## src/rtl/counter8_pkg.sv

```systemverilog
// counter8_pkg: shared width constant and count type for counter8 and its
// sub-module.
//   CNT_WIDTH : default counter width
//   cnt_t     : count value at the default width
package counter8_pkg;

  localparam int CNT_WIDTH = 8;

  typedef logic [CNT_WIDTH-1:0] cnt_t;

endpackage : counter8_pkg

```

## src/rtl/up_counter.sv

```systemverilog
// up_counter: loadable up-counter with synchronous active-low reset.
// Priority on each rising clk edge: reset > ld > inc.
//   clk    : clock
//   reset  : synchronous reset, active low
//   ld     : load strobe, q <= ld_val
//   ld_val : load value
//   inc    : increment enable, wraps modulo 2^WIDTH
//   q      : registered count
module up_counter
  import counter8_pkg::*;
#(
  parameter int WIDTH = CNT_WIDTH
) (
  input  logic             clk,
  input  logic             reset,
  input  logic             ld,
  input  logic [WIDTH-1:0] ld_val,
  input  logic             inc,
  output logic [WIDTH-1:0] q
);

  logic [WIDTH-1:0] r_q;

  always_ff @(posedge clk) begin
    if (!reset)   r_q <= '0;
    else if (ld)  r_q <= ld_val;
    else if (inc) r_q <= r_q + WIDTH'(1);
  end

  assign q = r_q;

endmodule : up_counter

```

## src/rtl/counter8.sv

```systemverilog
// counter8: free-running loadable up-counter plus a tally of accepted loads.
// Wiring only; all state lives in the two up_counter instances.
//   clk      : clock
//   reset    : synchronous reset, active low (overrides wr)
//   wdata    : load value, sampled when wr=1
//   wr       : load strobe, one load per high cycle
//   data_cnt : current count, registered
//   qa       : accepted loads since reset, registered, wraps
module counter8
  import counter8_pkg::*;
#(
  parameter int WIDTH = CNT_WIDTH
) (
  input  logic             clk,
  input  logic             reset,
  input  logic [WIDTH-1:0] wdata,
  input  logic             wr,
  output logic [WIDTH-1:0] data_cnt,
  output logic [WIDTH-1:0] qa
);

  logic             w_one;
  logic             w_zero;
  logic [WIDTH-1:0] w_zero_val;

  assign w_one      = 1'b1;
  assign w_zero     = 1'b0;
  assign w_zero_val = '0;

  // Data counter: loads on wr, otherwise always advances.
  up_counter #(.WIDTH(WIDTH)) u_data_cnt (
    .clk    (clk),
    .reset  (reset),
    .ld     (wr),
    .ld_val (wdata),
    .inc    (w_one),
    .q      (data_cnt)
  );

  // Write tally: never loaded, counts each cycle wr is high.
  up_counter #(.WIDTH(WIDTH)) u_wr_tally (
    .clk    (clk),
    .reset  (reset),
    .ld     (w_zero),
    .ld_val (w_zero_val),
    .inc    (wr),
    .q      (qa)
  );

endmodule : counter8

```

## config.mk

```make
export PLATFORM = ihp-sg13g2
export DESIGN_NAME = counter8
export DESIGN_NICKNAME = d
export VERILOG_FILES = /design/src/rtl/counter8_pkg.sv /design/src/rtl/up_counter.sv /design/src/rtl/counter8.sv
export SDC_FILE = /design/constraint.sdc
export NUM_CORES = 1
export LEC_CHECK = 0
export BUFFER_PORTS_ARGS = -buffer_cell sg13g2_buf_2
export CAP_MARGIN = 20
export CORE_MARGIN = 25
export CORE_UTILIZATION = 31
export DETAILED_ROUTE_END_ITERATION = 8
export HOLD_SLACK_MARGIN = 0.15
export SLEW_MARGIN = 15
export SYNTH_ARGS = -nofsm -noshare
export SYNTH_HDL_FRONTEND = slang
export SYNTH_SLANG_ARGS = --single-unit
```

## constraint.sdc

```tcl
create_clock -name clk -period 2 [get_ports clk]
set_input_delay 0.3 -clock clk [delete_from_list [all_inputs] [get_ports clk]]
set_output_delay 0.3 -clock clk [all_outputs]
set_load 0.005 [all_outputs]
```

# ---- Yosys cells after proc, flatten, opt, wreduce, memory -nomap -nowiden
# Cells that the tools add are included.
dict set report word_totals {
  register_bits 16
  inputBits 11
  wordCells 5
}
dict set report op_classes {
  n_addsub 2
  n_mux 1
}
# op n
set op_table {}
lappend op_table {{8-bit by 1-bit adder with 8-bit output (second input constant)} 2}
lappend op_table {{8-bit two-way mux} 1}

# ---- Logic depth before layout (Yosys ltp)
# Gate-level depths: netlist of the first run.
dict set report depth {
  depth_word 2
  depth_mapped 5
}

# ---- Hierarchy
# Synthesis of the first run repeated with hierarchy kept, for this count alone.
dict set report hier_totals {
  hier_cells 102
  area_unflattened_um2 1633.0
}
# module n_inst area_each_um2 seq_area_each_um2 cells_each
set by_module_without_submodules {}
lappend by_module_without_submodules {up_counter 2 809.2 391.9 50}
lappend by_module_without_submodules {counter8 1 14.5 0.0 2}

# ---- Worst setup path after synthesis of the first run
# OpenSTA, ideal clock, no wires.
dict set report synth_timing {
  path_type {in2reg}
  from {in wr}
  to {reg u_wr_tally.r_q[7] (netlist: u_wr_tally.q[7])}
  cell_stages 5
  setup_ns 0.119
  setup_slack_ns 1.024
  arrival_ns 0.858
  cell_sequence {buf_8 -> nand4_1 -> nor3_1 -> xnor2_1 -> nor2_1}
}
# element line_no
set synth_lines {}
lappend synth_lines {{from (decl)} counter8.sv:17} ;# input logic wr,
lappend synth_lines {{to (signal assigned)} up_counter.sv:26} ;# else if (ld) r_q <= ld_val;
lappend synth_lines {{to (signal assigned)} up_counter.sv:27} ;# else if (inc) r_q <= r_q + WIDTH'(1);
lappend synth_lines {{to (decl)} up_counter.sv:22} ;# logic [WIDTH-1:0] r_q;

# ---- Worst setup path in the final report of the first run
dict set report layout_timing {
  from {reg u_wr_tally.r_q[0] (netlist: u_wr_tally.q[0])}
  to {reg u_wr_tally.r_q[5] (netlist: u_wr_tally.q[5])}
}
dict set report layout_via {
  elab_chain_len 1
}
# element line_no
set layout_rtl {}
lappend layout_rtl {{8-bit by 1-bit adder with 8-bit output} up_counter.sv:27}
# No other way between the ends.
# A chain may end at the register's enable or synchronous reset.

==> results of run 1 <==
==> power groups by stage <==
stage	clock (mW)	combinational (mW)	sequential, mW
finish	0.115	0.0460	0.459
global route	0.136	0.0519	0.460
CTS	0.122	0.0469	0.458
detailed placement	0	0.0467	0.464
global placement	0	0.0455	0.464
floorplan	0	0.0246	0.463
==> flip-flops by register name, summed over array words and instances, names as in the netlist <==
name          count
u_data_cnt.q      8
u_wr_tally.q      8
==> per-layer routing <==
| metal | GRT usage | up-vias | wire length [um] | share of wire |
|---|---|---|---|---|
| Metal1 | - | 355 | - | - |
| Metal2 | 0.0613 | 257 | 1310 | 0.47 |
| Metal3 | 0.0552 | 6 | 1430 | 0.52 |
| Metal4 | 0 | 0 | 27 | 0.0097 |
| Metal5 | 0 | - | 0 | 0 |
==> cell families after synthesis <==
kind of cell	after synthesis
compound gates	14
xor+xnor	14
buf+inv	8
flops	16
other cells	1
simple gates	28
==> path summary, 6_finish.rpt <==
path	from	to	depth (start not counted)
max	u_wr_tally.q[0]	u_wr_tally.q[5]	4
min	wdata[0]	u_data_cnt.q[0]	3
max reg2reg	u_wr_tally.q[0]	u_wr_tally.q[5]	4
min reg2reg	u_wr_tally.q[7]	u_wr_tally.q[7]	2
==> layout by cell type, fill, tap and decap left out, drive strengths merged <==
cell type	Yosys	final
and4	1	1
nand3	4	4
nor3	2	2
xnor2	9	9
buf	3	34
xor2	5	5
nand4	2	2
dfrbpq	16	16
a21oi	9	9
nor2	15	15
inv	5	5
nand2b	1	1
and2	1	1
o21ai	5	5
tiehi	1	16
nand2	2	2
==> layout make-up <==
cell class                      count  area (sq um)  share of cell area
Timing Repair Buffer               29           258               0.144
Inverter                            5          27.2              0.0152
Clock buffer                        5          45.4              0.0253
Tie cell                           16           116              0.0648
Multi-Input combinational cell     56           562               0.314
Sequential cell                    16           784               0.437
==> critical path, stage by stage, from the launching register on <==
cell      delay (ps)
dfrbpq_1         250
nand4_1          270
nor3_1           180
xnor2_1          130
nor2_1            50
==> qor.csv, run 1 <==
metric;value;unit
rows;17;
p_leak;161;nW
synth-simple-area-share;0.164;
synth-main-ff-cell;dfrbpq_1;
crit_path_end_kind;register;
antenna_found_initial;0;
final_util;0.415;
postCtsSetupRepairBufs;0;
crit_type;reg2reg;
swShare;0.160;
grt_pass1_vias;682;
die_area;13800;sq um
placed_cells;122;
holdBufCountCts;0;
clockBufferDepth;2;
grt_usage;0.0290;
ys_top_cells_by_count;16 x dfrbpq_1, 15 x nor2_1, 9 x a21oi_1, 9 x xnor2_1;
dp_slack;920;ps
cts.sinks;16;
fin_ws;1010;ps
slew-limit-headroom;0.894;
cts_buffers;5;
ioPinCount;27;
clock_latency;180;ps
finalHoldViolCount;0;
clkSlewWorstSetupHoldPaths;50;ps
ys_seq_area_frac;0.552;
placed_cell_area;1750;sq um
port-buffer-count;26;
tns;0;ps
ir_drop;1.54;mV
worst_slew_pin_slew;266;ps
core_area;4320;sq um
firstDrtPassIters;4;
fanout_violations;0;
synth_area_leaders;dfrbpq_1 55%, xnor2_1 9.2%, nor2_1 7.7%;
p_clk_frac;0.185;
whs;310;ps
muxShareOfSynthArea;0;
synth_warnings;1;
gp_congestion;0.533;
detail_route.wl_per_cell;21.9;um
worstPathRequired;2060;ps
grt_overflow;0;
avgSynthCellArea;17.5;sq um
cts_tree;built;
layout-drive-gt1-share;0.244;
reg2reg_slack;1010;ps
total_power;0.620;mW
fin_cells;127;
switchingPower;0.0990;mW
min_period;995;ps
timing.fmax;1.01;GHz
p_comb_frac;0.074;
startpoint_type;register;
maxCapViolCount;0;
cts_root_buf;buf_2;
drc_errors;0;
fin_nets;140;
grt_max_degree;9;
initial_core_util;0.329;
final-setup-viol-count;0;
dpl.hpwl;2310;um
synth.most_common_cell;dfrbpq_1;
routed_via_density;4.87;
synthDistinctLibCells;17;
worst-path-max-fanout;5;
postRouteAntennaNets;0;
fp.dieH;118;um
period_share;0.497;
drt_iter0_drc;23;
grt_pass1_wl;4220;um
cts_resized;0;
n_antenna_cell;0;
ys_ff_latch;16;
skew;4.89;ps
yosys.area.top_type;dfrbpq_1;
syn_inst;81;
drt-total-wl;2780;um
fillers;285;
nWellTaps;0;
synth_comb_area_leader;simple AND/OR/NAND/NOR gates;
arrival;1050;ps
synth-xor-area-share;0.143;
internal-power;0.521;mW
status;complete, no violations;
num_vias;618;
seqPwrFrac;0.740;
dieWidth;118;um
rsz0062_at_grt;no;
htreeDepth;2;
power_density;346;nW/um^2
stdcell_area;1790;sq um
maxSlewViolCount;0;
netlist.area_leader.share;0.552;
syn_to_final_growth;26.3;%
synth_area;1420;sq um
hold_class;in2reg;
synth_compound_gate_area_share;0.0895;
Power figures use the tool's default switching activity.
==> run 2, diff against run 1 <==
Clock period 2 ns to 0.9 ns, I/O delays scaled along.
==> run 2 against run 1 <==
  * Clock-buffer cell count did not move
  * Flip-flop and latch count did not move
  * Die area did not move
  * Critical path depth did not move
  * Sequential power rose by 120%
  * Global-route usage rose by 0.34 points
  * Cell count rose by 15%
  * Setup slack got worse by 970 ps
  * Wire length rose by 10%
  * Clock power rose by 130%
  * First-iteration DRC count rose by 130%
  * Clock skew rose by 0.59 ps
  * Critical endpoint is now u_data_cnt.q[7]
  * Largest cell class unchanged
  * Highest routed layer unchanged
==> qor.csv, run 2 (synthesis results as in run 1) <==
metric;value;unit;change
drt-total-wl;3060;um;was 2780 um
firstDrtPassIters;4;;unchanged
grt_pass1_vias;763;;was 682
postRouteAntennaNets;0;;unchanged
cts_root_buf;buf_2;;unchanged
n_antenna_cell;0;;unchanged
rsz0062_at_grt;yes;;was no
grt_usage;0.0324;;was 0.0290
antenna_found_initial;0;;unchanged
path_cells;and4_1 -> nand4_1 -> xor2_1 -> a21oi_1;;was nand4_1 -> nor3_1 -> xnor2_1 -> nor2_1
worst_slew_pin_slew;168;ps;was 266 ps
core_area;4320;sq um;unchanged
dp_slack;28.3;ps;was 920 ps
fin_cells;146;;was 127
mostFrequentLayoutCells;34 x buf_2, 16 x dfrbpq_1, 16 x tiehi;;was 31 x buf_2, 16 x dfrbpq_1, 16 x tiehi
routed_via_density;4.75;;was 4.87
htreeDepth;2;;unchanged
status;complete, no violations;;unchanged
max_stage_delay;200;ps;was 270 ps
skew;5.48;ps;was 4.89 ps
cts_tree;built;;unchanged
period_share;0.955;;was 0.497
drt_iter0_drc;54;;was 23
dpl.hpwl;2500;um;was 2310 um
placed_cells;133;;was 122
largestRegisters;u_data_cnt.q (8), u_wr_tally.q (8);;unchanged
timing.fmax;1.16;GHz;was 1.01 GHz
grt_overflow;0;;unchanged
startpoint_type;register;;unchanged
ir_drop;3.20;mV;was 1.54 mV
clock_latency;180;ps;about the same
crit_slowest_cell;and4_1;;was nand4_1
hold_class;in2reg;;unchanged
fanout_violations;0;;unchanged
critical-path-top-delay-family;simple AND/OR/NAND/NOR gates;;unchanged
syn_to_final_growth;42.7;%;was 26.3%
maxCapViolCount;0;;unchanged
final_util;0.469;;was 0.415
grt_max_degree;9;;unchanged
gp_congestion;0.531;;was 0.533
crit_type;reg2reg;;unchanged
rows;17;;unchanged
fin_nets;159;;was 140
layout-drive-gt1-share;0.267;;was 0.244
ioPinCount;27;;unchanged
nWellTaps;0;;unchanged
worstPathRequired;960;ps;was 2060 ps
final-setup-viol-count;0;;unchanged
grt_pass1_wl;4870;um;was 4220 um
cts_buffers;5;;unchanged
die_area;13800;sq um;unchanged
min_period;860;ps;was 995 ps
clockBufferDepth;2;;unchanged
detail_route.wl_per_cell;20.9;um;was 21.9 um
maxSlewViolCount;0;;unchanged
dieWidth;118;um;unchanged
clkSlewWorstSetupHoldPaths;50;ps;about the same
slew-limit-headroom;0.933;;was 0.894
path_buf_inv;0;;unchanged
power_density;699;nW/um^2;was 346 nW/um^2
fp.dieH;118;um;unchanged
arrival;920;ps;was 1050 ps
finalHoldViolCount;0;;unchanged
worst-path-max-fanout;3;;was 5
layout_commonest_cell;buf_2;;unchanged
total_power;1.41;mW;was 0.620 mW
initial_core_util;0.329;;unchanged
tns;0;ps;unchanged
p_leak;150;nW;was 161 nW
crit_path_end_kind;register;;unchanged
num_vias;694;;was 618
reg2reg_slack;40;ps;was 1010 ps
fin_ws;40.1;ps;was 1010 ps
cts.sinks;16;;unchanged
port-buffer-count;26;;unchanged
drc_errors;0;;unchanged
==> run 2: worst paths after layout <==
| path | from | endpoint | cells past startpoint |
|---|---|---|---|
| setup / recovery | u_data_cnt.q[0] | u_data_cnt.q[7] | 4 |
| hold / removal | wdata[6] | u_data_cnt.q[6] | 3 |
| setup reg to reg | u_data_cnt.q[0] | u_data_cnt.q[7] | 4 |
| hold reg to reg | u_wr_tally.q[7] | u_wr_tally.q[7] | 2 |
==> run 2: where the power goes <==
part / total [mW] / internal [mW] / switching, mW
sequential: 1.01 / 0.996 / 0.0133
combinational: 0.147 / 0.0772 / 0.0694
clock: 0.259 / 0.110 / 0.149
==> run 2: layout make-up <==
cell class | count | area (sq um)
fillers | 277 | 2290
flip-flops and latches | 16 | 784
multi-input cells | 56 | 581
repair buffers | 48 | 472
tie cells | 16 | 116
clock buffers | 5 | 45.4
inverters | 5 | 27.2
==> run 2: timing repair <==
item	CTS	global route
setup buffers	0	2
hold buffers	6	0
resized for setup	0	6
hold endpoints to repair	6	0
setup endpoints to repair	0	7
==> run 2: through the flow <==
| stage | hold slack (ps) | area, sq um |
|---|---|---|
| final | 169 | 2020 |
| after CTS | 151 | 1990 |
| after detailed placement | 312 | 1850 |
| after floorplan | 222 | 1530 |
| after global placement | 315 | 1850 |
| after global routing | 174 | 2020 |
==> run 2: metal layers <==
| layer | vias to the layer above | global-route usage | wire length [um] |
|---|---|---|---|
| Metal3 | 6 | 0.0550 | 1440 |
| Metal5 | - | 0 | 0 |
| Metal4 | 0 | 0 | 25 |
| Metal2 | 297 | 0.0771 | 1600 |
| Metal1 | 391 | - | - |
==> run 2: worst min-delay path, stage by stage <==
cell and delay (ps):
buf_2 60, o21ai_1 90, a21oi_1 30
==> run 3, diff against run 2 <==
--- a/config.mk
+++ b/config.mk
@@ -12,4 +12,6 @@
 export DETAILED_ROUTE_END_ITERATION = 8
 export HOLD_SLACK_MARGIN = 0.15
+export PLACE_DENSITY_LB_ADDON = 0.12
+export RECOVER_POWER = 25
 export SLEW_MARGIN = 15
 export SYNTH_ARGS = -nofsm -noshare
==> constraint.sdc (replaced) <==
create_clock -name clk -period 0.9 [get_ports clk]
set_input_delay 0.135 -clock clk [delete_from_list [all_inputs] [get_ports clk]]
set_output_delay 0.135 -clock clk [all_outputs]
set_load 0.1 [all_outputs]
==> run 3 against run 2 <==
  * Critical path depth unchanged
  * Sequential share of layout area up 1.1 points
  * Hold slack about the same
  * Fmax up 0.25%
  * Setup slack better by 2.1 ps
  * Sequential power about the same
  * Critical path type unchanged
==> qor.csv, run 3 (synthesis results as in run 1) <==
metric;value;unit;change
rsz0062_at_grt;yes;;unchanged
grt_overflow;0;;unchanged
num_vias;667;;was 694
clockBufferDepth;2;;unchanged
grt_max_degree;9;;unchanged
drt-total-wl;2800;um;was 3060 um
die_area;13800;sq um;unchanged
worst_slew_pin_slew;220;ps;was 168 ps
dpl.hpwl;2210;um;was 2500 um
slew-limit-headroom;0.912;;was 0.933
layout_commonest_cell;buf_2;;unchanged
arrival;920;ps;about the same
crit_path_end_kind;register;;unchanged
total_power;1.56;mW;was 1.41 mW
power_density;780;nW/um^2;was 699 nW/um^2
core_area;4320;sq um;unchanged
crit_type;reg2reg;;unchanged
fanout_violations;0;;unchanged
maxSlewViolCount;0;;unchanged
skew;3.26;ps;was 5.48 ps
path_cells;and4_1 -> nand4_1 -> xor2_1 -> a21oi_1;;unchanged
route.metal4.wl;13;um;was 25 um
crit_slowest_cell;dfrbpq_2;;was and4_1
status;complete, no violations;;unchanged
n_antenna_cell;0;;unchanged
htreeDepth;2;;unchanged
stdcell_area;2000;sq um;was 2020 sq um
antenna_found_initial;0;;unchanged
p_comb_frac;0.156;;was 0.104
p_clk_frac;0.191;;was 0.183
cts.sinks;16;;unchanged
port-buffer-count;26;;unchanged
final_util;0.464;;was 0.469
drc_errors;0;;unchanged
period_share;0.953;;was 0.955
swShare;0.225;;was 0.164
worst-path-max-fanout;4;;was 3
fp.dieH;118;um;unchanged
worstPathRequired;960;ps;about the same
timing.fmax;1.17;GHz;was 1.16 GHz
largestRegisters;u_data_cnt.q (8), u_wr_tally.q (8);;unchanged
fin_nets;152;;was 159
mostFrequentLayoutCells;33 x buf_2, 16 x tiehi, 15 x nor2_1;;was 34 x buf_2, 16 x dfrbpq_1, 16 x tiehi
placed_cell_area;1790;sq um;was 1850 sq um
detail_route.wl_per_cell;19.9;um;was 20.9 um
seqPwrFrac;0.653;;was 0.713
metal2_length;1570;um;was 1600 um
internal-power;1.21;mW;was 1.18 mW
grt_pass1_wl;4410;um;was 4870 um
syn_to_final_growth;41.2;%;was 42.7%
startpoint_type;register;;unchanged
wl_metal3;1220;um;was 1440 um
final-setup-viol-count;0;;unchanged
ioPinCount;27;;unchanged
min_period;858;ps;was 860 ps
p_leak;154;nW;was 150 nW
layout-drive-gt1-share;0.305;;was 0.267
nWellTaps;0;;unchanged
grt_usage;0.0303;;was 0.0324
max_stage_delay;210;ps;was 200 ps
initial_core_util;0.329;;unchanged
rows;17;;unchanged
firstDrtPassIters;4;;unchanged
finalHoldViolCount;0;;unchanged
clkSlewWorstSetupHoldPaths;50;ps;about the same
dieWidth;118;um;unchanged
reg2reg_slack;40;ps;about the same
routed_via_density;4.73;;was 4.75
switchingPower;0.352;mW;was 0.232 mW
gp_congestion;0.516;;was 0.531
hold_class;in2reg;;unchanged
cts_tree;built;;unchanged
grt_pass1_vias;674;;was 763
clock_latency;180;ps;about the same
cts_root_buf;buf_2;;unchanged
ir_drop;5.08;mV;was 3.20 mV
path_buf_inv;0;;unchanged
drt_iter0_drc;37;;was 54
maxCapViolCount;0;;unchanged
postRouteAntennaNets;0;;unchanged
cts_buffers;5;;unchanged
critical-path-top-delay-family;simple AND/OR/NAND/NOR gates;;unchanged
## run 3: cell count changes in the layout (fill, tap and decap cells not counted), sizes merged
cell and change:
buf -7, dlygate4sd3 +2
## run 3: power groups by stage
stage                     sequential [mW]  clock [mW]  combinational [mW]
after floorplan                      1.15           0              0.0547
final                                1.02       0.298               0.244
after global placement               1.04           0               0.220
after detailed placement             1.04           0               0.220
after CTS                            1.02       0.313               0.238
after global routing                 1.02       0.342               0.261
## run 3: final timing paths
| kind | from | to | depth (start not counted) |
|---|---|---|---|
| setup / recovery | u_data_cnt.q[1] | u_data_cnt.q[7] | 4 |
| hold / removal | wdata[6] | u_data_cnt.q[6] | 3 |
| setup reg to reg | u_data_cnt.q[1] | u_data_cnt.q[7] | 4 |
| hold reg to reg | u_wr_tally.q[7] | u_wr_tally.q[7] | 2 |
## run 3: area by class of cell
type / count / area (sq um)
flip-flops and latches: 16 / 797
tie cells: 16 / 116
multi-input cells: 56 / 575
repair buffers: 41 / 428
fillers: 267 / 2320
clock buffers: 7 / 59.9
inverters: 5 / 27.2
## run 3: worst min-delay path: cells and delay by family
kind	cells	cell delay, ps
compound gates	2	130
buf+inv	1	60
## run 3: per-layer routing
metal / share of wire / vias to the layer above / global-route usage
Metal1: - / 380 / -
Metal2: 0.56 / 283 / 0.0774
Metal3: 0.43 / 4 / 0.0472
Metal4: 0.0046 / 0 / 0
Metal5: 0 / - / 0
## run 3: per-stage QoR
step	setup slack (ps)	hold slack [ps]	cells	TNS, ps
floorplan	-147	222	96	-757
global placement	30.5	320	125	0
detailed placement	19.3	319	125	0
CTS	4.38	152	139	0
global route	-21.2	153	141	-68.4
finish	42.3	169	141	0
## run 3: timing repair
| item | CTS | global route |
|---|---|---|
| hold buffers | 7 | 1 |
| pin swaps | 1 | 2 |
| gates resized for setup | 0 | 4 |
| hold endpoints to repair | 7 | 1 |
| endpoints found under the setup margin | 1 | 6 |
| setup buffers | 0 | 1 |
